===== config.mk =====
export PLATFORM = asap7
export DESIGN_NAME = led_scan_driver
export DESIGN_NICKNAME = d
export VERILOG_FILES = /design/src/rtl/led_scan_driver.sv
export SDC_FILE = /design/constraint.sdc
export NUM_CORES = 1
export LEC_CHECK = 0
export ABC_AREA = 1
export BUFFER_PORTS_ARGS = -buffer_cell BUFx4_ASAP7_75t_R
export CORE_MARGIN = 1
export CORE_UTILIZATION = 59
export CORNER = WC
export DETAILED_ROUTE_END_ITERATION = 7
export HOLD_SLACK_MARGIN = 10.0
export PLACE_DENSITY = 0.9
export SYNTH_ARGS = -nofsm -noshare
export SYNTH_HDL_FRONTEND = slang
export SYNTH_SLANG_ARGS = --single-unit

===== constraint.sdc =====
# times in ps, capacitances in fF
create_clock -name clk -period 460 [get_ports clk]
set_input_delay 0 -clock clk [delete_from_list [all_inputs] [get_ports clk]]
set_output_delay 0 -clock clk [all_outputs]
set_load 2 [all_outputs]

===== src/rtl/led_scan_driver.sv =====
// led_scan_driver
//   Multiplexed seven-segment driver placed directly after the LED-showing RAM.
//   Walks the RAM display slots in order, fetches each byte, decodes it to
//   active-low segments and lights one common-anode digit at a time, with an
//   all-off guard interval between digits to suppress ghosting.
//
// Ports
//   clk          system clock
//   reset        synchronous, active-high reset
//   enable       scan enable; low blanks the display and parks the scanner
//   read_address slot address to the RAM read port (registered, = digit index)
//   read_data    RAM byte: [3:0] hex, [4] dp on, [6:5] ignored, [7] blank
//   digit_sel    active-low digit enables, at most one low at a time
//   segments     active-low segments {dp,g,f,e,d,c,b,a}
//   frame_done   one-cycle pulse on the last cycle of the last digit
//
// States
//   IDLE  | display blank, index 0, waiting for enable
//   FETCH | one cycle, read_address = index, RAM byte captured at its end
//   SHOW  | REFRESH_DIV cycles, selected digit lit with captured pattern
//   GUARD | GUARD_CYCLES cycles, all digits off before advancing

module led_scan_driver #(
  parameter int NUM_DIGITS   = 8,
  parameter int REFRESH_DIV  = 50000,
  parameter int GUARD_CYCLES = 16
) (
  input  logic                  clk,
  input  logic                  reset,
  input  logic                  enable,
  output logic [2:0]            read_address,
  input  logic [7:0]            read_data,
  output logic [NUM_DIGITS-1:0] digit_sel,
  output logic [7:0]            segments,
  output logic                  frame_done
);

  localparam int MAX_CNT = (REFRESH_DIV > GUARD_CYCLES) ? REFRESH_DIV : GUARD_CYCLES;
  localparam int CW      = (MAX_CNT < 2) ? 1 : $clog2(MAX_CNT);
  localparam logic [NUM_DIGITS-1:0] ALL_OFF = '1;

  typedef enum logic [1:0] {IDLE, FETCH, SHOW, GUARD} state_t;

  state_t        state;
  logic [CW-1:0] cnt;
  logic          last_digit;
  logic [2:0]    next_address;
  logic          unused_bits;

  assign last_digit   = (int'(read_address) == NUM_DIGITS - 1);
  assign next_address = last_digit ? 3'd0 : read_address + 3'd1;
  assign unused_bits  = ^read_data[6:5];

  // Blank bit overrides everything, including the decimal point.
  function automatic logic [7:0] decode(input logic [7:0] b);
    logic [6:0] s;
    case (b[3:0])
      4'h0: s = 7'h40;
      4'h1: s = 7'h79;
      4'h2: s = 7'h24;
      4'h3: s = 7'h30;
      4'h4: s = 7'h19;
      4'h5: s = 7'h12;
      4'h6: s = 7'h02;
      4'h7: s = 7'h78;
      4'h8: s = 7'h00;
      4'h9: s = 7'h10;
      4'hA: s = 7'h08;
      4'hB: s = 7'h03;
      4'hC: s = 7'h46;
      4'hD: s = 7'h21;
      4'hE: s = 7'h06;
      default: s = 7'h0E;
    endcase
    return b[7] ? 8'hFF : {~b[4], s};
  endfunction

  // read_address doubles as the digit index. frame_done is raised on the edge
  // that enters the final cycle of the last digit, so each branch predicts
  // whether the cycle it is entering is that one.
  always_ff @(posedge clk) begin
    if (reset || !enable) begin
      state        <= IDLE;
      cnt          <= '0;
      read_address <= 3'd0;
      digit_sel    <= ALL_OFF;
      segments     <= 8'hFF;
      frame_done   <= 1'b0;
    end else begin
      frame_done <= 1'b0;
      unique case (state)
        IDLE: begin
          state <= FETCH;
          cnt   <= '0;
        end
        FETCH: begin
          state      <= SHOW;
          cnt        <= '0;
          digit_sel  <= ~(NUM_DIGITS'(1) << read_address);
          segments   <= decode(read_data);
          frame_done <= last_digit && (GUARD_CYCLES == 0) && (REFRESH_DIV == 1);
        end
        SHOW: begin
          if (int'(cnt) == REFRESH_DIV - 1) begin
            cnt       <= '0;
            digit_sel <= ALL_OFF;
            segments  <= 8'hFF;
            if (GUARD_CYCLES == 0) begin
              state        <= FETCH;
              read_address <= next_address;
            end else begin
              state      <= GUARD;
              frame_done <= last_digit && (GUARD_CYCLES == 1);
            end
          end else begin
            cnt        <= cnt + 1'b1;
            frame_done <= last_digit && (GUARD_CYCLES == 0) &&
                          (int'(cnt) == REFRESH_DIV - 2);
          end
        end
        GUARD: begin
          if (int'(cnt) == GUARD_CYCLES - 1) begin
            state        <= FETCH;
            cnt          <= '0;
            read_address <= next_address;
          end else begin
            cnt        <= cnt + 1'b1;
            frame_done <= last_digit && (int'(cnt) == GUARD_CYCLES - 2);
          end
        end
        default: state <= IDLE;
      endcase
    end
  end

endmodule


### Yosys cells after proc, flatten, opt, wreduce, memory -nomap -nowiden

Memories as Yosys holds them, arrays and structs flattened.
Cells that the tools add are included.

| word-level totals | value |
|---|---|
| bits in registers | 38 |
| latch bits | 0 |
| RAM bits | 0 |
| ROM bits | 112 |
| input port bits | 11 |
| logic and storage cells | 43 |
| memories kept | 1 |

Memories:

| name | depth | bits a word | rd ports | clocked after Yosys merged registers in | write ports | RTL line | source |
|---|---|---|---|---|---|---|---|
| (name not given) | 16 | 7 | 1 | 0 | 0 | 57 | `case (b[3:0])` |

| cells by class | value |
|---|---|
| add/subtract/negate cells | 2 |
| $mul | 0 |
| div/mod/pow operators | 0 |
| $lt $le $gt $ge | 0 |
| eq/ne operators | 9 |
| shifts and indexed selects | 1 |
| muxes and demuxes | 11 |
| bitwise gates (word level) | 3 |
| reductions and logical operators | 10 |

Operators by type and width:

| kind | number |
|---|---|
| $pmux 16 s3 | 1 |
| $eq 16x5->1 const B | 2 |
| $mux 16 | 2 |
| $pmux 8 s2 | 2 |
| $add 16x1->16 const B | 1 |
| $eq 16x15->1 const B | 1 |
| $mux 8 | 2 |
| $not 8->8 | 1 |
| $pmux 2 s4 | 1 |
| $shl 1x3->8 const A | 1 |
| $reduce_and 2->1 | 3 |
| $eq 2x2->1 const B | 2 |
| $mux 2 | 2 |
| $ne 2x2->1 const B | 2 |
| $add 3x1->3 const B | 1 |
| $eq 3x1->1 const B | 1 |
| $mux 3 | 1 |
| $reduce_or 3->1 | 1 |
| $eq 2x1->1 const B | 1 |
| $logic_not 2->1 | 1 |
| $not 1->1 | 2 |
| $reduce_bool 2->1 | 1 |
| $reduce_or 2->1 | 1 |
| $logic_and 1x1->1 | 1 |
| other kinds (2) | 2 |

### Longest topological paths before layout

Gate-level depths: netlist of the first run.

| depth | value |
|---|---|
| depth after elaboration | 3 |
| mapped depth | 9 |
| depth with buffers taken out | 8 |

### Worst setup path before layout of the first run

OpenSTA, ideal clock, no wires.

| timing path | value |
|---|---|
| path type | register to register |
| start | register cnt[0] |
| end | register digit_sel[0] |
| arrival time | 348.9 ps |
| required time | 430.0 ps |
| setup slack | 81.1 ps |
| stages on the path, launching flop included | 9 |
| buffers on the path | 2 |
| period minus slack after synthesis | 378.9 ps |
| cells stage by stage | DFFHQNx1 > NOR2x2 > NAND2x2 > NOR2x1 > AOI21x1 > BUFx3 > BUFx4f > OAI21x1 > NAND2x2 |

| on the way | value |
|---|---|
| word-level cells in the longest chain between the ends | 3 |

RTL lines:

| what | RTL line | source |
|---|---|---|
| from (decl) | 45 | `logic [CW-1:0] cnt;` |
| from (signal assigned) | 116 | `cnt <= cnt + 1'b1;` |
| from (signal assigned) | 127 | `cnt <= cnt + 1'b1;` |
| $eq 16x15->1 | 104 | `if (int'(cnt) == REFRESH_DIV - 1) begin` |
| $ne 2x2->1 (no line) | -- |  |
| $reduce_and 2->1 (no line) | -- |  |
| to (signal assigned) | 99 | `digit_sel <= ~(NUM_DIGITS'(1) << read_address);` |
| to (decl) | 33 | `output logic [NUM_DIGITS-1:0] digit_sel,` |

Every way passes these cells.
A chain may end at the register's enable or synchronous reset.

### Worst setup path in the final report of the first run

| timing path | value |
|---|---|
| start | register cnt[0] |
| end | register cnt[15] |

| on the way | value |
|---|---|
| word-level cells in the longest chain between the ends | 3 |
| elaborated cells between the ends (all ways) | 6 |

RTL lines:

| what | RTL line | source |
|---|---|---|
| $add 16x1->16, or another cell as far along | 116, 127 |  |
| $mux 16, on equally long branches | 104, 122 |  |
| $pmux 16 s3 * | 91 | `unique case (state)` |

Mark *: on every way between the ends. The rest lies on a longest branch, timed or not.

==> results.py, run 1 <==
metrics = {
    "outcome": {
        "outcome": "completed",
    },
    "drt": {
        "drtIter0Drc": 25,
        "route.detailed.drc": 0,
        "first_pass_iters": 2,
        "routedWlPerCell_um": 1.415,
        "ant_nets": 0,
        "vias": 2333,
        "wirelength_um": 542,
        "vias_per_cell": 6.091,
    },
    "cts": {
        "cts_setup_buffers": 0,
        "clock-root-buffer": "BUFx2",
        "cts_made_buffers": 5,
        "cts_sinks": 38,
        "clock_path_buffers": 2,
        "ctsResizeCount": 0,
        "htree_levels": 2,
        "cts_tree": "built",
        "clk_pin_slew_worst_paths_ps": 51,
        "clk_latency_ps": 76,
    },
    "synth": {
        "synth.area.top_cells": "DFFHQNx1 (32%), AOI21x1 (8.0%), OAI21x1 (8.0%)",
        "yosysTopAreaCell": "DFFHQNx1",
        "ys_seq_area_share_pct": 31.65,
        "ys_top_cells_by_count": "INVx1 (45), DFFHQNx1 (38), NOR2x1 (30)",
        "syn_area_um2": 35.01,
        "yosys_warnings": 1,
        "synth_cell_type_count": 24,
        "syn_inst": 287,
        "synthesis.nets": 298,
        "post-synth-top-count-cell": "INVx1",
        "async_reset_ff_share_pct": 0,
        "yosysTopAreaCellShare_pct": 31.65,
        "synthFlopType": "DFFHQNx1",
        "ys_ff_latch": 38,
        "avgSynthCellArea_um2": 0.1220,
    },
    "setup_path": {
        "crit_path_start": "cnt[0]",
        "ff2ff_path_depth": 7,
        "crit_fanout": 19,
        "rr_startpoint": "cnt[0]",
        "cp.arrival_ps": 475,
        "r2r_setup_slack_ps": 36,
        "cp.required_ps": 512,
        "cp-endpoint": "cnt[15]",
        "crit_type": "reg -> reg",
        "reg2reg_to": "cnt[15]",
        "start_kind": "flop",
        "end_kind": "flop",
    },
    "grt": {
        "grt_max_degree": 22,
        "grt_pass1_vias": 2134,
        "grt_usage_pct": 7.295,
        "grt_overflow": 0,
        "grt_pass1_wl_um": 926,
    },
    "placed_design": {
        "numPortBuffers": 28,
        "gp_congestion": 0.5189,
        "post-place-cells": 365,
        "dp_slack_ps": 47.04,
        "dpl.hpwl_um": 414.3,
        "postPlaceCellArea_um2": 38.87,
    },
    "run": {
        "maxCapViolCount": 0,
    },
    "sta": {
        "finalSetupViolCount": 0,
        "maxSlewViolCount": 0,
        "max_freq_ghz": 2.361,
        "hold_violations": 0,
        "min_period_over_period_pct": 92.09,
        "tns_ps": 0,
        "period_needed_ps": 423.6,
        "fin_skew_ps": 7.798,
        "rsz0062_at_grt": "false",
        "max_slew_margin_pct": 37.70,
        "fin_ws_ps": 36.39,
        "worstMarginPinSlew_ps": 199.4,
    },
    "die": {
        "start_util_pct": 60.39,
        "fp.dieW_um": 9.702,
        "die_area_um2": 94.13,
        "die_y_um": 9.702,
        "coreArea_um2": 57.97,
        "io_pins": 31,
        "rows": 28,
    },
    "final_layout": {
        "finalInstanceArea_um2": 40.18,
        "finalNonFillerCells": 383,
        "syn_to_final_growth_pct": 14.78,
        "drive_gt1_share_pct": 29.05,
        "layout.nets": 338,
        "num_antenna_cells": 0,
    },
    "hold_path": {
        "min_path_type": "in -> reg",
        "hold_start": "read_data[4]",
    },
    "power": {
        "power.density_nw_per_um2": 3744,
        "vdd_drop_max_mv": 1.276,
        "p_leak_uw": 0.4868,
    },
}
state kept, by name, indices dropped and copies added, names as in the netlist:
signal and flops:
cnt 16, segments 8, state 2, frame_done 1, digit_sel 8, read_address 3
worst min path at each step:
stage / end / slack (ps) / cells past startpoint
after detailed placement: segments[7] / 59 / 4
after floorplan: segments[7] / 25 / 3
final: segments[7] / 15 / 6
after CTS: segments[7] / 12 / 6
after global placement: segments[7] / 58 / 4
after global routing: segments[7] / 15 / 6
critical path: stages, from the launching register on:
cell and delay [ps]:
DFFHQNx1 112, NOR2x2 40, NAND2x2 36, NOR2x1 33
AOI21x1 20, BUFx3 66, OAI21x1 63, NOR2x1 27
area by class of cell:
class	instances	area [um2]
multi-input cells	194	21.01
fillers	284	17.79
flip-flops and latches	38	11.08
repair buffers	42	3.907
inverters	46	2.041
well taps	56	1.633
clock buffers	7	0.5103
timing repair:
action | CTS | global route
hold buffers | 11 | 0
endpoints found under the setup margin | 0 | 0
hold endpoints to repair | 12 | 0
per-layer routing:
metal	wire [um]	track usage [%]	part of all wire, %	vias up
M7	0	0	0	-
M4	38	2.024	7.0	20
M2	212	16.63	39	1230
M5	16	2.243	3.0	0
M3	273	14.47	50	93
M1	-	-	-	990
M6	0	0	0	0
cell families after synthesis:
family          Yosys count  share of synthesized area, %
buf+inv                  55                         8.330
flops                    38                         31.65
compound gates           64                         20.78
simple gates            119                         34.19
xor+xnor                 11                         5.040
report_power, final:
| group | internal [uW] | total, uW | switching, uW |
|---|---|---|---|
| clock | 12.0 | 35.0 | 23.0 |
| combinational | 13.8 | 34.9 | 20.8 |
| sequential | 79.4 | 80.5 | 0.947 |
metrics by stage:
stage	hold slack (ps)	power (uW)	utilization [%]
global route	15.41	154.8	69.32
global placement	57.82	117.3	67.05
CTS	11.84	151.1	69.32
finish	14.88	150.5	69.32
floorplan	24.75	111.4	-
detailed placement	58.62	117.7	67.05
cells in the final DEF (no fill, tap or decap):
master / synthesis / final
INVx1: 45 / 44
DFFHQNx1: 38 / 38
NOR2x1: 30 / 30
NAND2x1: 29 / 29
BUFx4: 0 / 28
AOI21x1: 24 / 24
OAI21x1: 24 / 24
BUFx2: 3 / 19
AND2x2: 12 / 12
NAND2x2: 11 / 11
OR3x1: 11 / 11
NAND3x1: 9 / 9
AND3x1: 8 / 8
OA21x2: 7 / 7
AO21x1: 7 / 7
XOR2x2: 6 / 6
XNOR2x2: 5 / 5
OR4x1: 5 / 5
NOR2x2: 3 / 3
INVx2: 1 / 2
AOI211x1: 2 / 2
BUFx3: 3 / 2
AND4x1: 1 / 1
(Power assumes the default switching activity.)
==> run 2, diff against run 1 <==
==> constraint.sdc (replaced) <==
# times in ps, capacitances in fF
create_clock -name clk -period 460 [get_ports clk]
set_input_delay 23 -clock clk [delete_from_list [all_inputs] [get_ports clk]]
set_output_delay 23 -clock clk [all_outputs]
set_load 2 [all_outputs]
==> run 2 against run 1 <==
Effect of this change: non-clock buffer count down 8; worst hold slack better by 4.9 ps; critical path depth unchanged; cell area down 1.5%; register-to-register slack better by 4 ps; die area unchanged; sequential power about the same; sequential share of layout area up 0.41 points; via count down 1.1%.
==> results.py, run 2 (same netlist as run 1, synthesis figures left out) <==
metrics = {
    "sta": {
        "hold_violations": 0,
        "fin_skew_ps": 6.844,
        "worstMarginPinSlew_ps": 198.9,
        "min_period_over_period_pct": 91.28,
        "finalSetupViolCount": 0,
        "rsz0062_at_grt": "false",
        "period_needed_ps": 419.9,
        "maxSlewViolCount": 0,
        "max_freq_ghz": 2.382,
        "max_slew_margin_pct": 37.85,
        "tns_ps": 0,
    },
    "placed_design": {
        "numPortBuffers": 28,
        "postPlaceCellArea_um2": 38.87,
        "gp_congestion": 0.5244,
        "dpl.hpwl_um": 398.4,
    },
    "cts": {
        "htree_levels": 2,
        "clk_pin_slew_worst_paths_ps": 49,
        "ctsResizeCount": 0,
        "cts_tree": "built",
        "clock-root-buffer": "BUFx2",
        "clock_path_buffers": 2,
        "cts_sinks": 38,
        "cts_setup_buffers": 0,
        "cts_made_buffers": 5,
        "clk_latency_ps": 76,
    },
    "power": {
        "p_clk_share_pct": 23.3,
        "combinationalPowerShare_pct": 22.8,
        "pwr-share-seq_pct": 54.0,
        "p_switching_uw": 44.06,
        "switching_share_pct": 29.55,
        "vdd_drop_max_mv": 1.228,
        "p_int_uw": 104.6,
        "power.density_nw_per_um2": 3765,
        "p_leak_uw": 0.4783,
    },
    "setup_path": {
        "cp.required_ps": 513,
        "reg2reg_to": "cnt[8]",
        "start_kind": "flop",
        "rr_startpoint": "cnt[0]",
        "crit_type": "reg -> reg",
        "r2r_setup_slack_ps": 40,
        "end_kind": "flop",
        "cp.arrival_ps": 473,
        "ff2ff_path_depth": 7,
        "crit_fanout": 19,
    },
    "grt": {
        "grt_max_degree": 22,
        "grt_pass1_wl_um": 914,
        "grt_pass1_vias": 2158,
        "grt_usage_pct": 7.119,
        "grt_overflow": 0,
    },
    "final_layout": {
        "fill_cells": 285,
        "regArea_um2": 11.08,
        "finalInstanceArea_um2": 39.60,
        "drive_gt1_share_pct": 27.27,
        "final_common_cell": "INVx1",
        "final_cell_mix": "INVx1 (44), DFFHQNx1 (38), NOR2x1 (30)",
        "top_regs": "cnt: 16 flops, digit_sel: 8 flops, segments: 8 flops",
        "multiInputGateArea_um2": 21.01,
        "regMostFlops": "cnt",
        "syn_to_final_growth_pct": 13.12,
        "num_antenna_cells": 0,
        "largest_reg_flops": 16,
        "layout.nets": 330,
    },
    "drt": {
        "first_pass_iters": 3,
        "vias_per_cell": 6.155,
        "wl_m2_um": 213,
        "drtIter0Drc": 56,
        "ant_nets": 0,
        "vias": 2308,
        "route.detailed.drc": 0,
        "wl_m4_um": 29,
        "routedWlPerCell_um": 1.355,
        "wl_m3_um": 245,
        "wirelength_um": 508,
        "top_layer_used": "M5",
    },
    "die": {
        "coreArea_um2": 57.97,
        "die_area_um2": 94.13,
        "io_pins": 31,
        "rows": 28,
        "die_y_um": 9.702,
        "fp.dieW_um": 9.702,
        "start_util_pct": 60.39,
    },
    "hold_path": {
        "min_path_type": "in -> reg",
        "hold_start": "enable",
        "hold_depth": 4,
        "holdPathEnd": "cnt[0]",
    },
    "run": {
        "maxCapViolCount": 0,
    },
    "outcome": {
        "outcome": "completed",
    },
}
-- run 2: changes by cell type in the layout (fill, tap and decap cells not counted), sizes merged --
cell / previous run / this run
BUF: 49 / 41
-- run 2: final cells by class --
type | instances | area share [%]
flip-flops and latches | 38 | 27.98
multi-input cells | 194 | 53.06
well taps | 56 | 4.124
repair buffers | 34 | 8.395
clock buffers | 7 | 1.289
inverters | 46 | 5.155
-- run 2: per-layer routing --
layer | global-route usage, % | vias up
M1 | - | 974
M2 | 16.58 | 1225
M3 | 13.30 | 87
M4 | 1.814 | 22
M5 | 3.078 | 0
M6 | 0 | 0
M7 | 0 | -
-- run 2: worst max-delay path by stage --
stage | slack [ps] | to | cells after the start | start
floorplan | 81 | digit_sel[0] | 8 | cnt[0]
global placement | 56 | cnt[9] | 7 | cnt[0]
detailed placement | 49 | cnt[8] | 7 | cnt[0]
CTS | 39 | cnt[8] | 7 | cnt[0]
global route | 19 | cnt[15] | 7 | cnt[0]
finish | 40 | cnt[8] | 7 | cnt[0]
-- run 2: repair_timing --
action	in CTS	in global routing
hold buffers	2	1
endpoints found under the hold margin	2	1
endpoints found under the setup margin	0	0
-- run 2: power groups by stage --
stage	combinational, uW	clock (uW)	sequential (uW)
after global placement	33.4	0	83.8
after detailed placement	33.7	0	83.9
after floorplan	27.8	0	83.6
final	33.9	34.7	80.5
after CTS	34.0	35.1	80.5
after global routing	35.7	37.5	80.6
-- run 2: worst max-delay path: stages (launching register included) --
cell and delay (ps):
DFFHQNx1 111, NOR2x2 39, NAND2x2 35, NOR2x1 33, AOI21x1 20, BUFx3 68
OAI21x1 63, NOR2x1 25
-- run 2: through the flow --
step                      worst slack, ps  cells  total power (uW)  hold WS [ps]  utilization [%]
after floorplan                     81.07    287             111.4         47.75                -
after CTS                           39.18    374             149.7         12.11            68.18
after global placement              55.62    365             117.3         80.75            67.05
after global routing                19.40    375             153.8         16.33            68.31
final                               40.13    375             149.1         19.74            68.31
after detailed placement            48.69    365             117.6         81.91            67.05
==> run 3, diff against run 2 <==
ABC_AREA = not set   (was 1)
CORE_UTILIZATION = 58   (was 59)
PLACE_DENSITY = 0.89   (was 0.9)
SKIP_CTS_REPAIR_TIMING = 1   (was not set)
==> run 3 against run 2 <==
Effect of this change: clock power increased by 110%; setup slack better by 1.8 ps; clock-buffer cell count did not move; wire length up 5.3%; first-iteration DRC count increased by 1.8%; register-to-register slack better by 2 ps; worst hold slack got worse by 2.8 ps; maximum frequency rose by 0.43%; critical path depth fell by 3; die area down 6.7%; cell area down 6.8%; largest power group unchanged; highest routed layer unchanged.
==> results.py, run 3 <==
metrics = {
    "die": {
        "start_util_pct": 58.88,
        "rows": 27,
        "die_y_um": 9.372,
        "fp.dieW_um": 9.372,
        "die_area_um2": 87.83,
        "io_pins": 31,
        "coreArea_um2": 53.54,
    },
    "sta": {
        "worstMarginPinSlew_ps": 120.7,
        "maxSlewViolCount": 0,
        "tns_ps": 0,
        "finalSetupViolCount": 0,
        "rsz0062_at_grt": "false",
        "fin_skew_ps": 9.106,
        "max_slew_margin_pct": 62.28,
        "hold_violations": 0,
        "period_needed_ps": 418.1,
        "max_freq_ghz": 2.392,
        "min_period_over_period_pct": 90.89,
    },
    "cts": {
        "cts_made_buffers": 5,
        "cts_tree": "built",
        "cts_sinks": 38,
        "clock_path_buffers": 2,
        "clock-root-buffer": "BUFx2",
        "htree_levels": 2,
        "clk_pin_slew_worst_paths_ps": 59,
        "clk_latency_ps": 82,
    },
    "final_layout": {
        "final_cell_mix": "INVx1 (38), DFFHQNx1 (38), BUFx4 (28)",
        "syn_to_final_growth_pct": 17.07,
        "regMostFlops": "cnt",
        "fill_cells": 268,
        "regArea_um2": 11.08,
        "num_antenna_cells": 0,
        "drive_gt1_share_pct": 34.53,
        "top_regs": "cnt: 16 flops, digit_sel: 8 flops, segments: 8 flops",
        "finalInstanceArea_um2": 36.90,
        "layout.nets": 288,
        "multiInputGateArea_um2": 17.31,
        "largest_reg_flops": 16,
    },
    "synth": {
        "ys_top_cells_by_count": "DFFHQNx1 (38), INVx1 (38), AND3x1 (21)",
        "yosys_warnings": 1,
        "synth_cell_type_count": 36,
        "avgSynthCellArea_um2": 0.1287,
        "syn_inst": 245,
        "yosysTopAreaCell": "DFFHQNx1",
        "syn_area_um2": 31.52,
        "synth.area.top_cells": "DFFHQNx1 (35%), AND3x1 (5.8%), INVx1 (5.3%)",
        "ys_seq_area_share_pct": 35.15,
        "synthFlopType": "DFFHQNx1",
        "ys_ff_latch": 38,
        "yosysTopAreaCellShare_pct": 35.15,
        "synthesis.nets": 256,
        "async_reset_ff_share_pct": 0,
    },
    "power": {
        "power.density_nw_per_um2": 4424,
        "p_switching_uw": 35.70,
        "p_clk_share_pct": 43.7,
        "vdd_drop_max_mv": 2.200,
        "p_int_uw": 127.1,
        "combinationalPowerShare_pct": 8.6,
        "switching_share_pct": 21.87,
        "p_leak_uw": 0.4698,
        "pwr-share-seq_pct": 47.8,
    },
    "setup_path": {
        "cp_num_buf_inv": 0,
        "slowest_delay_ps": 98,
        "cp.arrival_ps": 477,
        "crit_fanout": 5,
        "r2r_setup_slack_ps": 42,
        "end_kind": "flop",
        "cp.required_ps": 519,
        "ff2ff_path_depth": 4,
        "reg2reg_to": "cnt[14]",
        "cp_slowest_cell": "OR5x1",
        "cp_cell_sequence": "OR5x2, OR5x1, OR5x1, AOI221x1",
        "start_kind": "flop",
        "worst_path_most_repeated_cell": "OR5x1",
        "rr_startpoint": "cnt[4]",
        "cpLargestDelayFamily": "simple AND/OR/NAND/NOR gates",
        "crit_type": "reg -> reg",
    },
    "grt": {
        "grt_max_degree": 16,
        "grt_overflow": 0,
        "grt_usage_pct": 7.735,
        "grt_pass1_vias": 2070,
        "grt_pass1_wl_um": 886,
    },
    "drt": {
        "first_pass_iters": 4,
        "vias": 2233,
        "ant_nets": 0,
        "route.detailed.drc": 0,
        "routedWlPerCell_um": 1.611,
        "wirelength_um": 535,
        "drtIter0Drc": 57,
        "vias_per_cell": 6.726,
    },
    "hold_path": {
        "hold_start": "read_data[1]",
        "hold_depth": 4,
        "holdPathEnd": "segments[6]",
        "min_path_type": "in -> reg",
    },
    "run": {
        "maxCapViolCount": 0,
    },
    "placed_design": {
        "dpl.hpwl_um": 409.5,
        "numPortBuffers": 28,
        "gp_congestion": 0.5212,
        "postPlaceCellArea_um2": 35.37,
    },
    "outcome": {
        "outcome": "completed",
    },
}
run 3: cell types whose count changed in the layout (fill, tap and decap cells not counted), sizes merged, moves of 10 or more:
cell / previous run / this run
NAND2: 40 / 9
OAI21: 24 / 3
AND3: 8 / 21
AOI22: 0 / 10
AOI21: 24 / 6
NOR2: 33 / 8
run 3: metrics by stage:
step	total power, uW	utilization, %	cells	setup WS (ps)	hold WS, ps
6_report	163.2	68.93	332	41.93	16.97
3_5_place_dp	94.83	66.07	321	50.61	77.88
3_3_place_gp	94.63	66.07	321	55.39	77.11
2_1_floorplan	91.93	-	245	16.68	42.86
5_1_grt	166.9	68.93	332	31.40	12.21
4_1_cts	163.1	68.52	329	38.75	-8.078
run 3: worst max-delay path by stage:
stage                       from  endpoint  slack, ps  cells after the start
after floorplan           cnt[2]    cnt[9]         17                      5
after global placement    cnt[4]    cnt[8]         55                      5
after detailed placement  cnt[4]    cnt[8]         51                      5
after CTS                 cnt[4]   cnt[14]         39                      4
after global routing      cnt[3]   cnt[14]         31                      4
final                     cnt[4]   cnt[14]         42                      4
run 3: power groups by stage:
| stage | sequential (uW) | combinational [uW] | clock (uW) |
|---|---|---|---|
| floorplan | 80.8 | 11.1 | 0 |
| global placement | 81.3 | 13.4 | 0 |
| detailed placement | 81.3 | 13.6 | 0 |
| CTS | 78.0 | 13.6 | 71.5 |
| global route | 78.1 | 14.6 | 74.2 |
| finish | 78.0 | 14.0 | 71.3 |
run 3: cell type report:
type | instances | share of cell area, %
multi-input cells | 151 | 46.90
flip-flops and latches | 38 | 30.03
repair buffers | 43 | 10.75
inverters | 38 | 4.504
well taps | 54 | 4.267
clock buffers | 7 | 3.358
clock inverters | 1 | 0.1976
run 3: cell families after synthesis:
family                     Yosys count  share of synthesized area, %
AOI/OAI and AO/OA                   52                         22.29
xor gates and xnor gates             9                         4.579
adders and majority gates            1                        0.4163
buffers and inverters               56                         9.944
DFF                                 38                         35.15
and+or+nand+nor                     89                         27.61
run 3: metal layers:
layer | wire, um | global-route usage, % | vias to the layer above
M1 | - | - | 920
M2 | 199 | 16.01 | 1200
M3 | 281 | 16.40 | 97
M4 | 38 | 2.674 | 16
M5 | 16 | 2.305 | 0
M6 | 0 | 0 | 0
M7 | 0 | 0 | -
run 3: worst min-delay path, stage by stage:
cell and delay [ps]:
BUFx2 20, BUFx4 41, AO21x1 28, AOI22x1 15
